**src/rtl/mux4a1_arbiter.sv**
```systemverilog
// Round-robin arbiter/sequencer for a shared 4:1 mux with bounded bursts.
// Define MUX4A1_ARB_FIXED_PRIO_EN for fixed priority (Req[0] highest).
module mux4a1_arbiter #(
  parameter int WIDTH     = 8,
  parameter int MAX_BURST = 4
) (
  input  logic             clk,
  input  logic             reset,
  input  logic [3:0]       Req,
  input  logic [WIDTH-1:0] Input0,
  input  logic [WIDTH-1:0] Input1,
  input  logic [WIDTH-1:0] Input2,
  input  logic [WIDTH-1:0] Input3,
  input  logic             OutReady,
  output logic [1:0]       Selector,
  output logic [3:0]       Grant,
  output logic [WIDTH-1:0] Output,
  output logic             OutValid,
  output logic [3:0]       Ack
);

  localparam int BW = $clog2(MAX_BURST + 1);

  typedef enum logic {ARB, XFER} state_t;

  state_t           state, state_n;
  logic [1:0]       last, last_n;
  logic [BW-1:0]    burst, burst_n;
  logic [1:0]       win;
  logic [BW-1:0]    burst_w;
  logic [1:0]       sel_n;
  logic [3:0]       grant_n;
  logic [WIDTH-1:0] out_n;
  logic             valid_n;
  logic [WIDTH-1:0] word;

  always_comb begin
    word = Input0;
    unique case (win)
      2'd0: word = Input0;
      2'd1: word = Input1;
      2'd2: word = Input2;
      2'd3: word = Input3;
    endcase
  end

`ifdef MUX4A1_ARB_FIXED_PRIO_EN
  always_comb begin
    win     = 2'd0;
    burst_w = burst;
    priority case (1'b1)
      Req[0]:  win = 2'd0;
      Req[1]:  win = 2'd1;
      Req[2]:  win = 2'd2;
      Req[3]:  win = 2'd3;
      default: win = 2'd0;
    endcase
  end
`else
  logic       keep;
  logic       found;
  logic [1:0] cand;

  // Scan ends at last+4 so a sole requester wraps back to itself.
  always_comb begin
    keep    = Req[last] && (burst != '0) &&
              (burst < BW'(MAX_BURST));
    win     = last;
    burst_w = BW'(1);
    found   = 1'b0;
    cand    = last;
    if (keep) begin
      burst_w = burst + BW'(1);
    end else begin
      for (int k = 1; k <= 4; k++) begin
        cand = last + 2'(k);
        if (!found && Req[cand]) begin
          win   = cand;
          found = 1'b1;
        end
      end
    end
  end
`endif

  always_comb begin
    state_n = state;
    last_n  = last;
    burst_n = burst;
    sel_n   = Selector;
    grant_n = Grant;
    out_n   = Output;
    valid_n = OutValid;
    unique case (state)
      ARB: begin
        if (|Req) begin
          state_n = XFER;
          last_n  = win;
          burst_n = burst_w;
          sel_n   = win;
          grant_n = 4'b0001 << win;
          out_n   = word;
          valid_n = 1'b1;
        end
      end
      XFER: begin
        if (OutReady) begin
          state_n = ARB;
          grant_n = 4'b0000;
          valid_n = 1'b0;
        end
      end
    endcase
  end

  always_ff @(posedge clk or posedge reset) begin
    if (reset) begin
      state    <= ARB;
      last     <= 2'd3;
      burst    <= '0;
      Selector <= 2'd0;
      Grant    <= 4'b0000;
      Output   <= '0;
      OutValid <= 1'b0;
    end else begin
      state    <= state_n;
      last     <= last_n;
      burst    <= burst_n;
      Selector <= sel_n;
      Grant    <= grant_n;
      Output   <= out_n;
      OutValid <= valid_n;
    end
  end

  assign Ack = Grant & {4{OutValid & OutReady}};

endmodule

```
**config.mk**
```make
export PLATFORM = ihp-sg13g2
export DESIGN_NAME = mux4a1_arbiter
export DESIGN_NICKNAME = d
export VERILOG_FILES = /design/src/rtl/mux4a1_arbiter.sv
export SDC_FILE = /design/constraint.sdc
export NUM_CORES = 1
export LEC_CHECK = 0
export ABC_AREA = 1
export ABC_CLOCK_PERIOD_IN_PS = 3700
export BUFFER_PORTS_ARGS = -buffer_cell sg13g2_buf_4
export CORE_UTILIZATION = 55
export DETAILED_ROUTE_END_ITERATION = 8
export GPL_ROUTABILITY_DRIVEN = 0
export GPL_TIMING_DRIVEN = 0
export HOLD_SLACK_MARGIN = 0.08
export PLACE_DENSITY = 0.86
export SYNTH_ARGS = -nofsm -noshare
export SYNTH_HDL_FRONTEND = slang
export SYNTH_SLANG_ARGS = --single-unit
```
**constraint.sdc**
```tcl
create_clock -name clk -period 3.7 [get_ports clk]
set_clock_uncertainty 0.05 [all_clocks]
set_input_delay 0 -clock clk [delete_from_list [all_inputs] [get_ports clk]]
set_output_delay 0 -clock clk [all_outputs]
set_load 0.02 [all_outputs]
```
Yosys cells after proc, flatten, opt, wreduce, memory -nomap -nowiden
Index checks and enable logic that the tools add are counted.
{ "classes": {"bitwise_logic": 3, "n_mux": 30, "reduce_logical": 13, "n_shift": 1, "mul": 0, "eq_ne": 5, "n_div": 0, "n_addsub": 4, "n_lt_le_gt_ge": 5} }
{ "op_table": {"columns": ["op", "count"], "rows": [
  ["$pmux 8 s4", 1],
  ["$mux 1", 14],
  ["$lt 2x3->1 const B", 4],
  ["$mux 2", 5],
  ["$bmux 1 s2", 4],
  ["$mux 4", 2],
  ["$pmux 4 s2", 1],
  ["$logic_and 1x1->1", 5],
  ["$add 2x2->2 const B", 2],
  ["$and 4x4->4", 1],
  ["$eq 2x2->1 const B", 2],
  ["$ne 2x2->1 const B", 2],
  ["$pmux 1 s2", 2],
  ["$reduce_and 2->1", 2],
  ["$reduce_or 4->1", 1],
  ["$shl 1x2->4 const A", 1],
  ["$add 3x1->3 const B", 1],
  ["$logic_not 1->1", 3],
  ["$lt 3x3->1 const B", 1],
  ["$mux 3", 1],
  ["$reduce_bool 3->1", 1],
  ["$add 2x1->2 const B", 1],
  ["$eq 2x1->1 const B", 1],
  ["$logic_not 2->1", 1],
  ["other kinds (2)", 2]
]} }
{ "word_totals": {"mem_bits_rw": 0, "input_bits": 39, "ff_bits": 21, "elab_cells": 68, "out_inout_bits": 19, "memories": 0, "latch_bits": 0, "rom_bits": 0} }

Longest topological paths before layout
Gate-level depths: netlist of run 1.
{ "logic_depth": {"depth_word": 20, "depth_mapped": 16, "mapped_depth_nobuf": 14} }

Least setup slack after synthesis of run 1
Ideal clock, no wire load.
{ "synth_path": {"path_kind": "reg-to-reg", "startpoint": "register last[0]", "endpoint": "register Output[0]", "stages_incl_launch_ff": 15, "path_buffers": 2, "t_arrival_ns": 1.157, "setup_ns": 0.118, "required_ns": 3.532, "synth_period_minus_slack_ns": 1.325, "path_slack_ns": 2.375, "path_cell_list": "dfrbpq_1 -> buf_8 -> xor2_1 -> nand2_1 -> o21ai_1 -> nor2_1 -> a21oi_1 -> nand2_1 -> nand2_2 -> nand2_2 -> buf_4 -> nand3_1 -> nand3_1 -> nor2b_1 -> nor2b_1"} }
{ "synth_between": {"elab_chain_cells": 19, "word_cells_on_any_way": 35, "classes_between": "add/sub (3); eq/ne (3); mux (20); reduce/logical (9)"} }
{ "synth_rtl": {"columns": ["item", "line_no", "text"], "rows": [
  ["start, declared", "27", "logic [1:0] last, last_n;"],
  ["start signal, assigned", "127", "last <= last_n;"],
  ["$add 2x1->2", "76", "cand = last + 2'(k);"],
  ["$bmux 1 s2", "77", "if (!found && Req[cand]) begin"],
  ["$mux 1 (not written as such)", "77", null],
  ["$mux 1", "77", null],
  ["$mux 1", "72", "if (keep) begin"],
  ["$logic_not 1->1", "77", null],
  ["$logic_and 1x1->1", "77", null],
  ["$mux 1", "77", null],
  ["(+3 left out)", null, null],
  ["$mux 1", "77", null],
  ["$mux 1", "72", null],
  ["$logic_not 1->1", "77", null],
  ["$logic_and 1x1->1", "77", null],
  ["$mux 2", "77", null],
  ["$mux 2 (*)", "72", null],
  ["$eq 2x2->1 (tied with other cells)", "39", "unique case (win)"],
  ["$pmux 8 s4 (*)", "39", null],
  ["end signal, assigned", "131", "Output <= out_n;"],
  ["end, declared", "17", "output logic [WIDTH-1:0] Output,"]
]} }
Mark *: on every way between the ends. The rest lies on a longest branch, timed or not. The select of a mux whose other input is x is not followed.
A chain may end at the register's enable or synchronous reset.

Worst setup path in the final report of run 1
{ "layout_path": {"startpoint": "register last[0]", "endpoint": "register Output[1]"} }
The elaborated chain is that of the path after synthesis.

==> results of run 1 <==
[per-stage QoR]
step / hold slack (ns) / cell area [um2] / utilization (%) / instances / setup WS (ns)
after global routing: 0.0885 / 3840 / 87.6 / 292 / 0.775
after CTS: 0.0832 / 3840 / 87.6 / 292 / 1.07
after floorplan: 0.0238 / 2600 / - / 199 / 2.37
after global placement: 0.117 / 3430 / 78.3 / 256 / 2.18
final: 0.0731 / 3840 / 87.6 / 292 / 0.940
after detailed placement: 0.120 / 3510 / 80.2 / 268 / 1.78
[flip-flops by register name, indices dropped and copies added (netlist names)]
| signal | count |
|---|---|
| state | 1 |
| burst | 3 |
| last | 2 |
| Output | 8 |
| OutValid | 1 |
| Grant | 4 |
| Selector | 2 |
[path summary, 6_finish.rpt]
check                                from   endpoint  slack [ns]  depth (start not counted)
worst max-delay path              last[0]  Output[1]        0.94                         17
worst min register to register   Grant[2]   Grant[2]        0.27                          2
min in group asynchronous           reset   Grant[0]        0.16                          3
worst min-delay path            Input2[0]  Output[0]        0.07                          5
max in group asynchronous           reset  Output[6]        3.30                          3
worst max register to register    last[0]  Output[1]        0.94                         17
[logic make-up after synthesis]
| kind of cell | count (synthesis) |
|---|---|
| simple gates | 128 |
| buf+inv | 24 |
| compound gates | 23 |
| flops | 21 |
| xor+xnor | 2 |
| mux | 1 |
[metal layers]
layer	track usage, %	vias to the layer above
Metal5	0	-
Metal4	1.59	0
Metal3	13.8	105
Metal1	-	862
Metal2	27.3	780
[area by class of cell]
cell class	instances	share of cell area [%]
plain buffers	8	2.41
multi-input cells	154	36.2
clock inverters	3	0.426
flip-flops and latches	21	26.8
repair buffers	85	30.6
clock buffers	5	1.18
inverters	16	2.32
[placed cells by master, fill, tap and decap left out]
master,count
xor2_1,1
nor2b_1,16
nor2_2,4
xnor2_1,1
dlygate4sd3_1,16
nor3_1,1
nand3_1,26
a21o_1,3
buf_8,1
buf_1,15
and3_1,4
inv_2,1
nand2_1,35
o21ai_1,14
nor2_1,16
mux2_1,1
buf_2,7
buf_4,59
a21oi_1,6
nand2_2,6
nand2b_1,8
dfrbpq_1,21
nand4_1,12
inv_1,18
[timing repair]
action	CTS	global route
hold buffers	16	0
setup buffers	0	0
hold endpoints to repair	8	0
[worst max-delay path, delay by kind of cell, from the launching register on]
kind                   cells  cell delay [ns]
buffers and inverters      6             1.31
AND/OR/NAND/NOR           10             0.86
flip-flops                 1             0.23
XOR/XNOR                   1             0.20
==> results.py, run 1 <==
metrics = {
    "sta": {
        "relSlewSlack_pct": 90.3,
        "tns_ns": 0,
        "period_minus_slack_ns": 2.76,
        "hold_viol": 0,
        "tightest_slew_ns": 0.243,
        "drv_fanout": 0,
        "drv_slew": 0,
        "fmax_ghz": 0.362,
        "setup_viol": 0,
        "grt_setup_unrepaired": "no",
        "timing.final.crit_share_pct": 74.6,
    },
    "floorplan": {
        "row_count": 17,
        "initial_core_util_pct": 59.4,
        "die_area_um2": 10800,
        "die_w_um": 104,
        "io_pins": 58,
        "n_tap_cell": 0,
        "die_h_um": 104,
        "core-area_um2": 4380,
    },
    "cells_and_area": {
        "diodes": 0,
        "multiInputGateArea_um2": 1390,
        "drive_gt1_share_pct": 26.7,
        "layout-area-overhead-vs-synth_pct": 47.6,
        "register_area_um2": 1030,
        "nets": 330,
        "fillCellCount": 145,
    },
    "clocking": {
        "path_clk_slew_ns": 0.08,
        "numCtsBuffers": 5,
        "clock_latency_ns": 0.21,
        "clockBufferDepth": 2,
        "cts.sinks": 21,
        "root_buffer": "buf_2",
        "post_cts_resized": 0,
        "cts_tree": "built",
        "htree_levels": 2,
    },
    "setup_path": {
        "slowest_delay_ns": 0.39,
        "crit_slowest_cell": "dlygate4sd3_1",
        "worstPathCellList": "buf_8, buf_1, xor2_1, nor2_1, nor2_2, nand2_1, nand2_1, nand2_1, nand2_2, buf_4, buf_1, nand4_1, nand3_1, dlygate4sd3_1, nor2b_1, dlygate4sd3_1, nor2b_1",
        "path_common_cell": "nand2_1",
        "crit_fanout": 8,
        "required_ns": 3.73,
        "startpoint_type": "flip-flop",
        "cp.arrival_ns": 2.79,
        "critical_path_class": "reg -> reg",
        "crit_path_end_kind": "flip-flop",
    },
    "route": {
        "via_count": 1747,
        "top_layer_used": "Metal4",
        "route.metal3.wl_um": 3080,
        "vias_per_cell": 5.98,
        "wire_per_inst_um": 25.8,
        "wl_metal4_um": 709,
        "dr.pass1.iters": 4,
        "routedLengthmetal2_um": 3740,
        "finalWirelength_um": 7530,
        "drc": 0,
        "drtIter0Drc": 168,
        "ant_nets": 0,
    },
    "yosys": {
        "yosysSeqAreaShare_pct": 39.6,
        "synth_compound_area_share_pct": 8.44,
        "ys_ff_latch": 21,
        "yosys.area_share.xor_xnor_pct": 1.12,
        "synth_area_um2": 2600,
        "yosys-top-cells-area": "dfrbpq_1 (40%), nand2_1 (9.8%), nand3_1 (9.1%)",
        "synthCells": 199,
        "syn-mean-instance-area_um2": 13.1,
        "synth_simple_gate_area_share_pct": 43.2,
        "synth_comb_area_leader": "simple AND/OR/NAND/NOR gates",
        "synth.net_count": 238,
        "synthMuxAreaShare_pct": 0.698,
        "synth_top_cell_area_share_pct": 39.6,
        "yosys.cell_types.count": 23,
        "synth_warnings": 1,
        "yosysMostFrequentCell": "nand2_1",
        "ys_top_cells_by_count": "nand2_1 (35), nand3_1 (26), dfrbpq_1 (21), nor2_1 (16), nor2b_1 (16)",
        "synthFlopType": "dfrbpq_1",
        "synth_area_leader_cell": "dfrbpq_1",
    },
    "worst_hold_path": {
        "hp-class": "in -> reg",
    },
    "global_route": {
        "grt_pass1_wl_um": 11900,
        "grt_pass1_vias": 1749,
        "grt_usage_pct": 10.2,
        "grt_max_degree": 9,
        "grt-ovfl-total": 0,
        "antenna_found_initial": 0,
    },
    "placement": {
        "numPortBuffers": 57,
        "post-dp-hpwl_um": 5190,
    },
    "flow_run": {
        "drv_cap": 0,
    },
    "status": {
        "status": "completed",
    },
}
Power of run 1 is not shown: default switching activity piles up to over one toggle a cycle in this logic, so the estimate is an artifact.
==> inputs of run 2 (changes only) <==
ABC_CLOCK_PERIOD_IN_PS = 2240   (was 3700)
CORE_UTILIZATION = 46   (was 55)
PLACE_DENSITY = 0.76   (was 0.86)
clock period = 2.24 ns   (was 3.7 ns; I/O delays follow)
==> results.py, run 2 (same netlist as run 1, synthesis figures left out) <==
metrics = {
    "sta": {
        "hold_viol": 0,
        "setup_viol": 0,
        "timing.final.crit_share_pct": 92.6,
        "period_minus_slack_ns": 2.08,
        "tightest_slew_ns": 0.262,
        "relSlewSlack_pct": 89.5,
        "grt_setup_unrepaired": "no",
        "drv_slew": 0,
        "drv_fanout": 0,
        "fmax_ghz": 0.482,
        "tns_ns": 0,
    },
    "cells_and_area": {
        "layout_commonest_cell": "buf_4",
        "reg.largest.list": "Output x8, Grant x4, burst x3",
        "largest_reg_flops": 8,
        "nets": 338,
        "drive_gt1_share_pct": 27.7,
        "layout-area-overhead-vs-synth_pct": 52.1,
        "diodes": 0,
        "layout_common_cells": "buf_4 (65), nand2_1 (35), nand3_1 (26), dfrbpq_1 (21)",
        "regMostFlops": "Output",
    },
    "floorplan": {
        "die_w_um": 110,
        "die_h_um": 110,
        "row_count": 19,
        "die_area_um2": 12100,
        "initial_core_util_pct": 48.3,
        "core-area_um2": 5380,
        "io_pins": 58,
        "n_tap_cell": 0,
    },
    "setup_path": {
        "critical_path_class": "reg -> reg",
        "cp.arrival_ns": 2.10,
        "crit_path_end_kind": "flip-flop",
        "startpoint_type": "flip-flop",
        "rr_worst_depth": 17,
        "rr_endpoint": "Output[2]",
        "required_ns": 2.27,
        "crit_fanout": 8,
        "reg2reg_from": "last[0]",
        "regToRegSetupSlack_ns": 0.16,
    },
    "placement": {
        "post-dp-hpwl_um": 5250,
        "numPortBuffers": 57,
    },
    "global_route": {
        "grt-ovfl-total": 0,
        "grt_max_degree": 9,
        "grt_pass1_vias": 1644,
        "grt_usage_pct": 8.10,
        "antenna_found_initial": 0,
        "grt_pass1_wl_um": 10900,
    },
    "route": {
        "dr.pass1.iters": 4,
        "finalWirelength_um": 7040,
        "via_count": 1636,
        "drtIter0Drc": 109,
        "ant_nets": 0,
        "vias_per_cell": 5.45,
        "drc": 0,
        "wire_per_inst_um": 23.5,
    },
    "clocking": {
        "cts_tree": "built",
        "htree_levels": 2,
        "clock_latency_ns": 0.19,
        "numCtsBuffers": 5,
        "root_buffer": "buf_4",
        "clockBufferDepth": 2,
        "path_clk_slew_ns": 0.05,
        "cts.sinks": 21,
    },
    "worst_hold_path": {
        "whs_endpoint": "Output[7]",
        "hp-class": "in -> reg",
        "hold_path_depth": 5,
        "min_from": "Input3[7]",
    },
    "flow_run": {
        "drv_cap": 0,
    },
    "status": {
        "status": "completed",
    },
}
run 2: cell count changes in the layout (fill, tap and decap cells not counted), sizes merged:
cell         previous run  this run
buf                    82        88
dlygate4sd3            16        18
run 2: metal layers:
layer | vias to the layer above | global-route usage, % | wire (um)
Metal2 | 726 | 21.7 | 3980
Metal3 | 32 | 12.0 | 2910
Metal4 | 0 | 0 | 145
Metal1 | 878 | - | -
Metal5 | - | 0 | 0
run 2: layout make-up:
cell class | count | area (um2)
Inverter | 16 | 88.9
Clock inverter | 3 | 16.3
Clock buffer | 5 | 72.6
Buffer | 8 | 92.5
Sequential cell | 21 | 1030
Timing Repair Buffer | 93 | 1270
Multi-Input combinational cell | 154 | 1390
Fill cell | 257 | 1420
run 2: through the flow:
stage                     setup slack, ns  utilization [%]  instances  hold WS [ns]  area (um2)
final                               0.165             73.5        300        0.0765        3960
after global routing              0.00586             73.5        300        0.0959        3960
after CTS                          0.0259             72.5        294        0.0808        3900
after detailed placement            0.351             65.4        268         0.122        3510
after global placement              0.717             63.7        256         0.118        3430
after floorplan                     0.915                -        199        0.0238        2600
run 2: how the worst max path moves through the flow:
stage / start / to / slack [ns]
after global routing: last[0] / Output[2] / 0.006
final: last[0] / Output[2] / 0.16
after detailed placement: last[0] / Output[1] / 0.35
after global placement: last[0] / Output[7] / 0.72
after floorplan: last[0] / Output[0] / 0.91
after CTS: last[0] / Output[2] / 0.03
run 2: critical path, cell delays in order, from the launching register on:
cell and delay, ns:
dfrbpq_1 0.22, buf_8 0.09, buf_4 0.11, xor2_1 0.15
nand2_1 0.09, o21ai_1 0.07, nor2_1 0.06, a21oi_1 0.07
nand2_1 0.07, nand2_2 0.08, nand2_2 0.08, buf_4 0.10
buf_2 0.11, nand3_1 0.05, nand3_1 0.07, nor2_1 0.07
nor2b_1 0.04, dlygate4sd3_1 0.38
run 2: timing repair:
item / CTS / global route
gates resized for setup: 0 / 6
hold buffers: 18 / 0
setup buffers: 0 / 6
endpoints found under the hold margin: 8 / 0
setup endpoints to repair: 0 / 2
Power of run 2 is left out for the same reason.
==> inputs of run 3 (changes only) <==
ABC_AREA = 0   (was 1)
CORE_UTILIZATION = 48   (was 46)
PLACE_DENSITY = 0.77   (was 0.76)
==> results.py, run 3 <==
metrics = {
    "status": {
        "status": "completed",
    },
    "yosys": {
        "yosys-top-cells-area": "dfrbpq_1 (35%), nand4_1 (7.9%), nor4_1 (7.9%)",
        "synthFlopType": "dfrbpq_1",
        "syn-mean-instance-area_um2": 14.1,
        "ys_ff_latch": 21,
        "yosys.cell_types.count": 27,
        "synth.net_count": 244,
        "synthCells": 205,
        "yosysMostFrequentCell": "inv_1",
        "yosysSeqAreaShare_pct": 35.5,
        "synth_area_um2": 2900,
        "synth_warnings": 1,
        "ys_top_cells_by_count": "inv_1 (27), dfrbpq_1 (21), nand4_1 (21), nor4_1 (21), nand2_1 (18)",
        "synth_top_cell_area_share_pct": 35.5,
        "synth_area_leader_cell": "dfrbpq_1",
    },
    "cells_and_area": {
        "layout_common_cells": "buf_4 (62), inv_1 (30), buf_1 (29)",
        "reg.largest.list": "Output x8, Grant x4, burst x3",
        "layout-area-overhead-vs-synth_pct": 47.4,
        "layout_commonest_cell": "buf_4",
        "stdcell_area_um2": 4270,
        "nets": 347,
        "final_cells": 309,
        "regMostFlops": "Output",
        "drive_gt1_share_pct": 24.6,
        "diodes": 0,
        "largest_reg_flops": 8,
    },
    "setup_path": {
        "crit_start": "last[0]",
        "crit_fanout": 8,
        "required_ns": 2.27,
        "crit_path_end_kind": "flip-flop",
        "path_common_cell": "buf_1",
        "crit_slowest_cell": "dfrbpq_1",
        "critical_path_class": "reg -> reg",
        "reg2reg_from": "last[0]",
        "startpoint_type": "flip-flop",
        "worstPathCellList": "buf_16, buf_8, buf_1, a21oi_1, nor2b_1, a221oi_1, buf_2, buf_1, buf_2, buf_1, nor4_1, o21ai_1, nand4_1, a21o_1",
        "cp.arrival_ns": 2.09,
        "slowest_delay_ns": 0.22,
    },
    "placement": {
        "placed_cells": 282,
        "numPortBuffers": 57,
        "post-dp-hpwl_um": 6010,
        "place_area_um2": 3870,
        "place_ws_ns": 0.130,
    },
    "sta": {
        "setup_viol": 0,
        "tightest_slew_ns": 0.266,
        "tns_ns": 0,
        "hold_viol": 0,
        "drv_slew": 0,
        "timing.final.crit_share_pct": 91.9,
        "fmax_ghz": 0.486,
        "drv_fanout": 0,
        "relSlewSlack_pct": 89.4,
        "period_minus_slack_ns": 2.06,
        "grt_setup_unrepaired": "no",
        "fin_ws_ns": 0.182,
    },
    "floorplan": {
        "n_tap_cell": 0,
        "initial_core_util_pct": 49.6,
        "core-area_um2": 5840,
        "die_h_um": 113,
        "die_area_um2": 12700,
        "io_pins": 58,
        "row_count": 20,
        "die_w_um": 113,
    },
    "route": {
        "finalWirelength_um": 7680,
        "routedLengthmetal2_um": 3830,
        "dr.pass1.iters": 4,
        "route.metal3.wl_um": 3310,
        "wire_per_inst_um": 24.9,
        "ant_nets": 0,
        "vias_per_cell": 5.97,
        "via_count": 1846,
        "drc": 0,
        "drtIter0Drc": 165,
        "wl_metal4_um": 482,
    },
    "global_route": {
        "grt_usage_pct": 8.79,
        "grt_util_metal4_pct": 0.573,
        "antenna_found_initial": 0,
        "use_metal2_pct": 22.4,
        "grt_max_degree": 9,
        "grt_pass1_vias": 1916,
        "grt_pass1_wl_um": 12300,
        "top_usage_layer": "Metal2",
        "metal3_usage_pct": 13.4,
        "grt-ovfl-total": 0,
    },
    "clocking": {
        "clock_latency_ns": 0.19,
        "path_clk_slew_ns": 0.05,
        "numCtsBuffers": 5,
        "clockBufferDepth": 2,
        "htree_levels": 2,
        "cts.sinks": 21,
        "cts_tree": "built",
        "root_buffer": "buf_4",
        "cts_setup_buffers": 0,
    },
    "pwr": {
        "vdd_drop_max_uv": 7240,
        "p_total_mw": 2.47,
        "static-leakage-power_nw": 136,
        "p_per_area_nw_per_um2": 577,
    },
    "flow_run": {
        "drv_cap": 0,
    },
    "worst_hold_path": {
        "min_from": "Input0[4]",
        "hp-class": "in -> reg",
    },
}
==> run 3: changes by cell type after synthesis, sizes merged, moves of 4 or more <==
cell / before / now
and3: 4 / 0
nand3: 26 / 6
buf: 8 / 18
nor2: 20 / 7
a22oi: 0 / 6
and2: 0 / 8
nand4: 12 / 21
nand2b: 8 / 2
mux2: 1 / 9
a21o: 3 / 12
nand2: 41 / 19
inv: 16 / 27
nor4: 0 / 21
nor2b: 16 / 2
==> run 3: logic make-up (layout without fill, tap and decap cells) <==
family          after synthesis  in the layout  share of synthesized area (%)
xor+xnor                      3              3                           1.50
buf+inv                      45            149                           12.8
simple gates                 89             89                           29.5
flops                        21             21                           35.5
compound gates               37             37                           13.6
mux                          10             10                           7.07
==> run 3: worst max-delay path, delay by kind of cell (launching register included) <==
kind	cells	cell delay [ns]
compound gates	4	0.51
flops	1	0.22
buf+inv	7	0.88
simple gates	3	0.31
==> run 3: what timing repair did <==
item                                    CTS  global route
hold buffers                             19             0
gates resized for setup                   0             1
endpoints found under the hold margin    10             0
endpoints found under the setup margin    0             8
==> run 3: final timing paths <==
kind                        endpoint  cells past startpoint  slack, ns
min in group asynchronous  Output[2]                      3       0.21
max reg2reg                Output[6]                     14       0.18
max in group asynchronous   OutValid                      4       1.63
max                        Output[6]                     14       0.18
min                        Output[4]                      4       0.09
min reg2reg                 burst[2]                      1       0.25
==> run 3: cell type report <==
type,instances,area (um2)
Timing Repair Buffer,96,1280
Fill cell,269,1570
Buffer,18,225
Inverter,27,147
Clock inverter,3,16.3
Clock buffer,5,72.6
Multi-Input combinational cell,139,1500
Sequential cell,21,1030
==> run 3: stage by stage <==
step                hold slack [ns]  util, %
global route                 0.0985     73.1
CTS                          0.0813     73.1
finish                       0.0863     73.1
global placement              0.112     63.8
detailed placement            0.118     66.3
floorplan                    0.0238        -
==> run 3: routing by layer <==
metal   vias up  share of wire (%)
Metal5        -               0.75
Metal4        7                6.3
Metal3       74                 43
Metal2      810                 50
Metal1      955                  -
==> run 3: power breakdown <==
part	total, mW	internal, mW	switching [mW]
Combinational	1.46	0.723	0.741
Clock	0.182	0.0865	0.0957
Sequential	0.821	0.743	0.0784
Total	2.47	1.55	0.915
(Power assumes the default switching activity.)
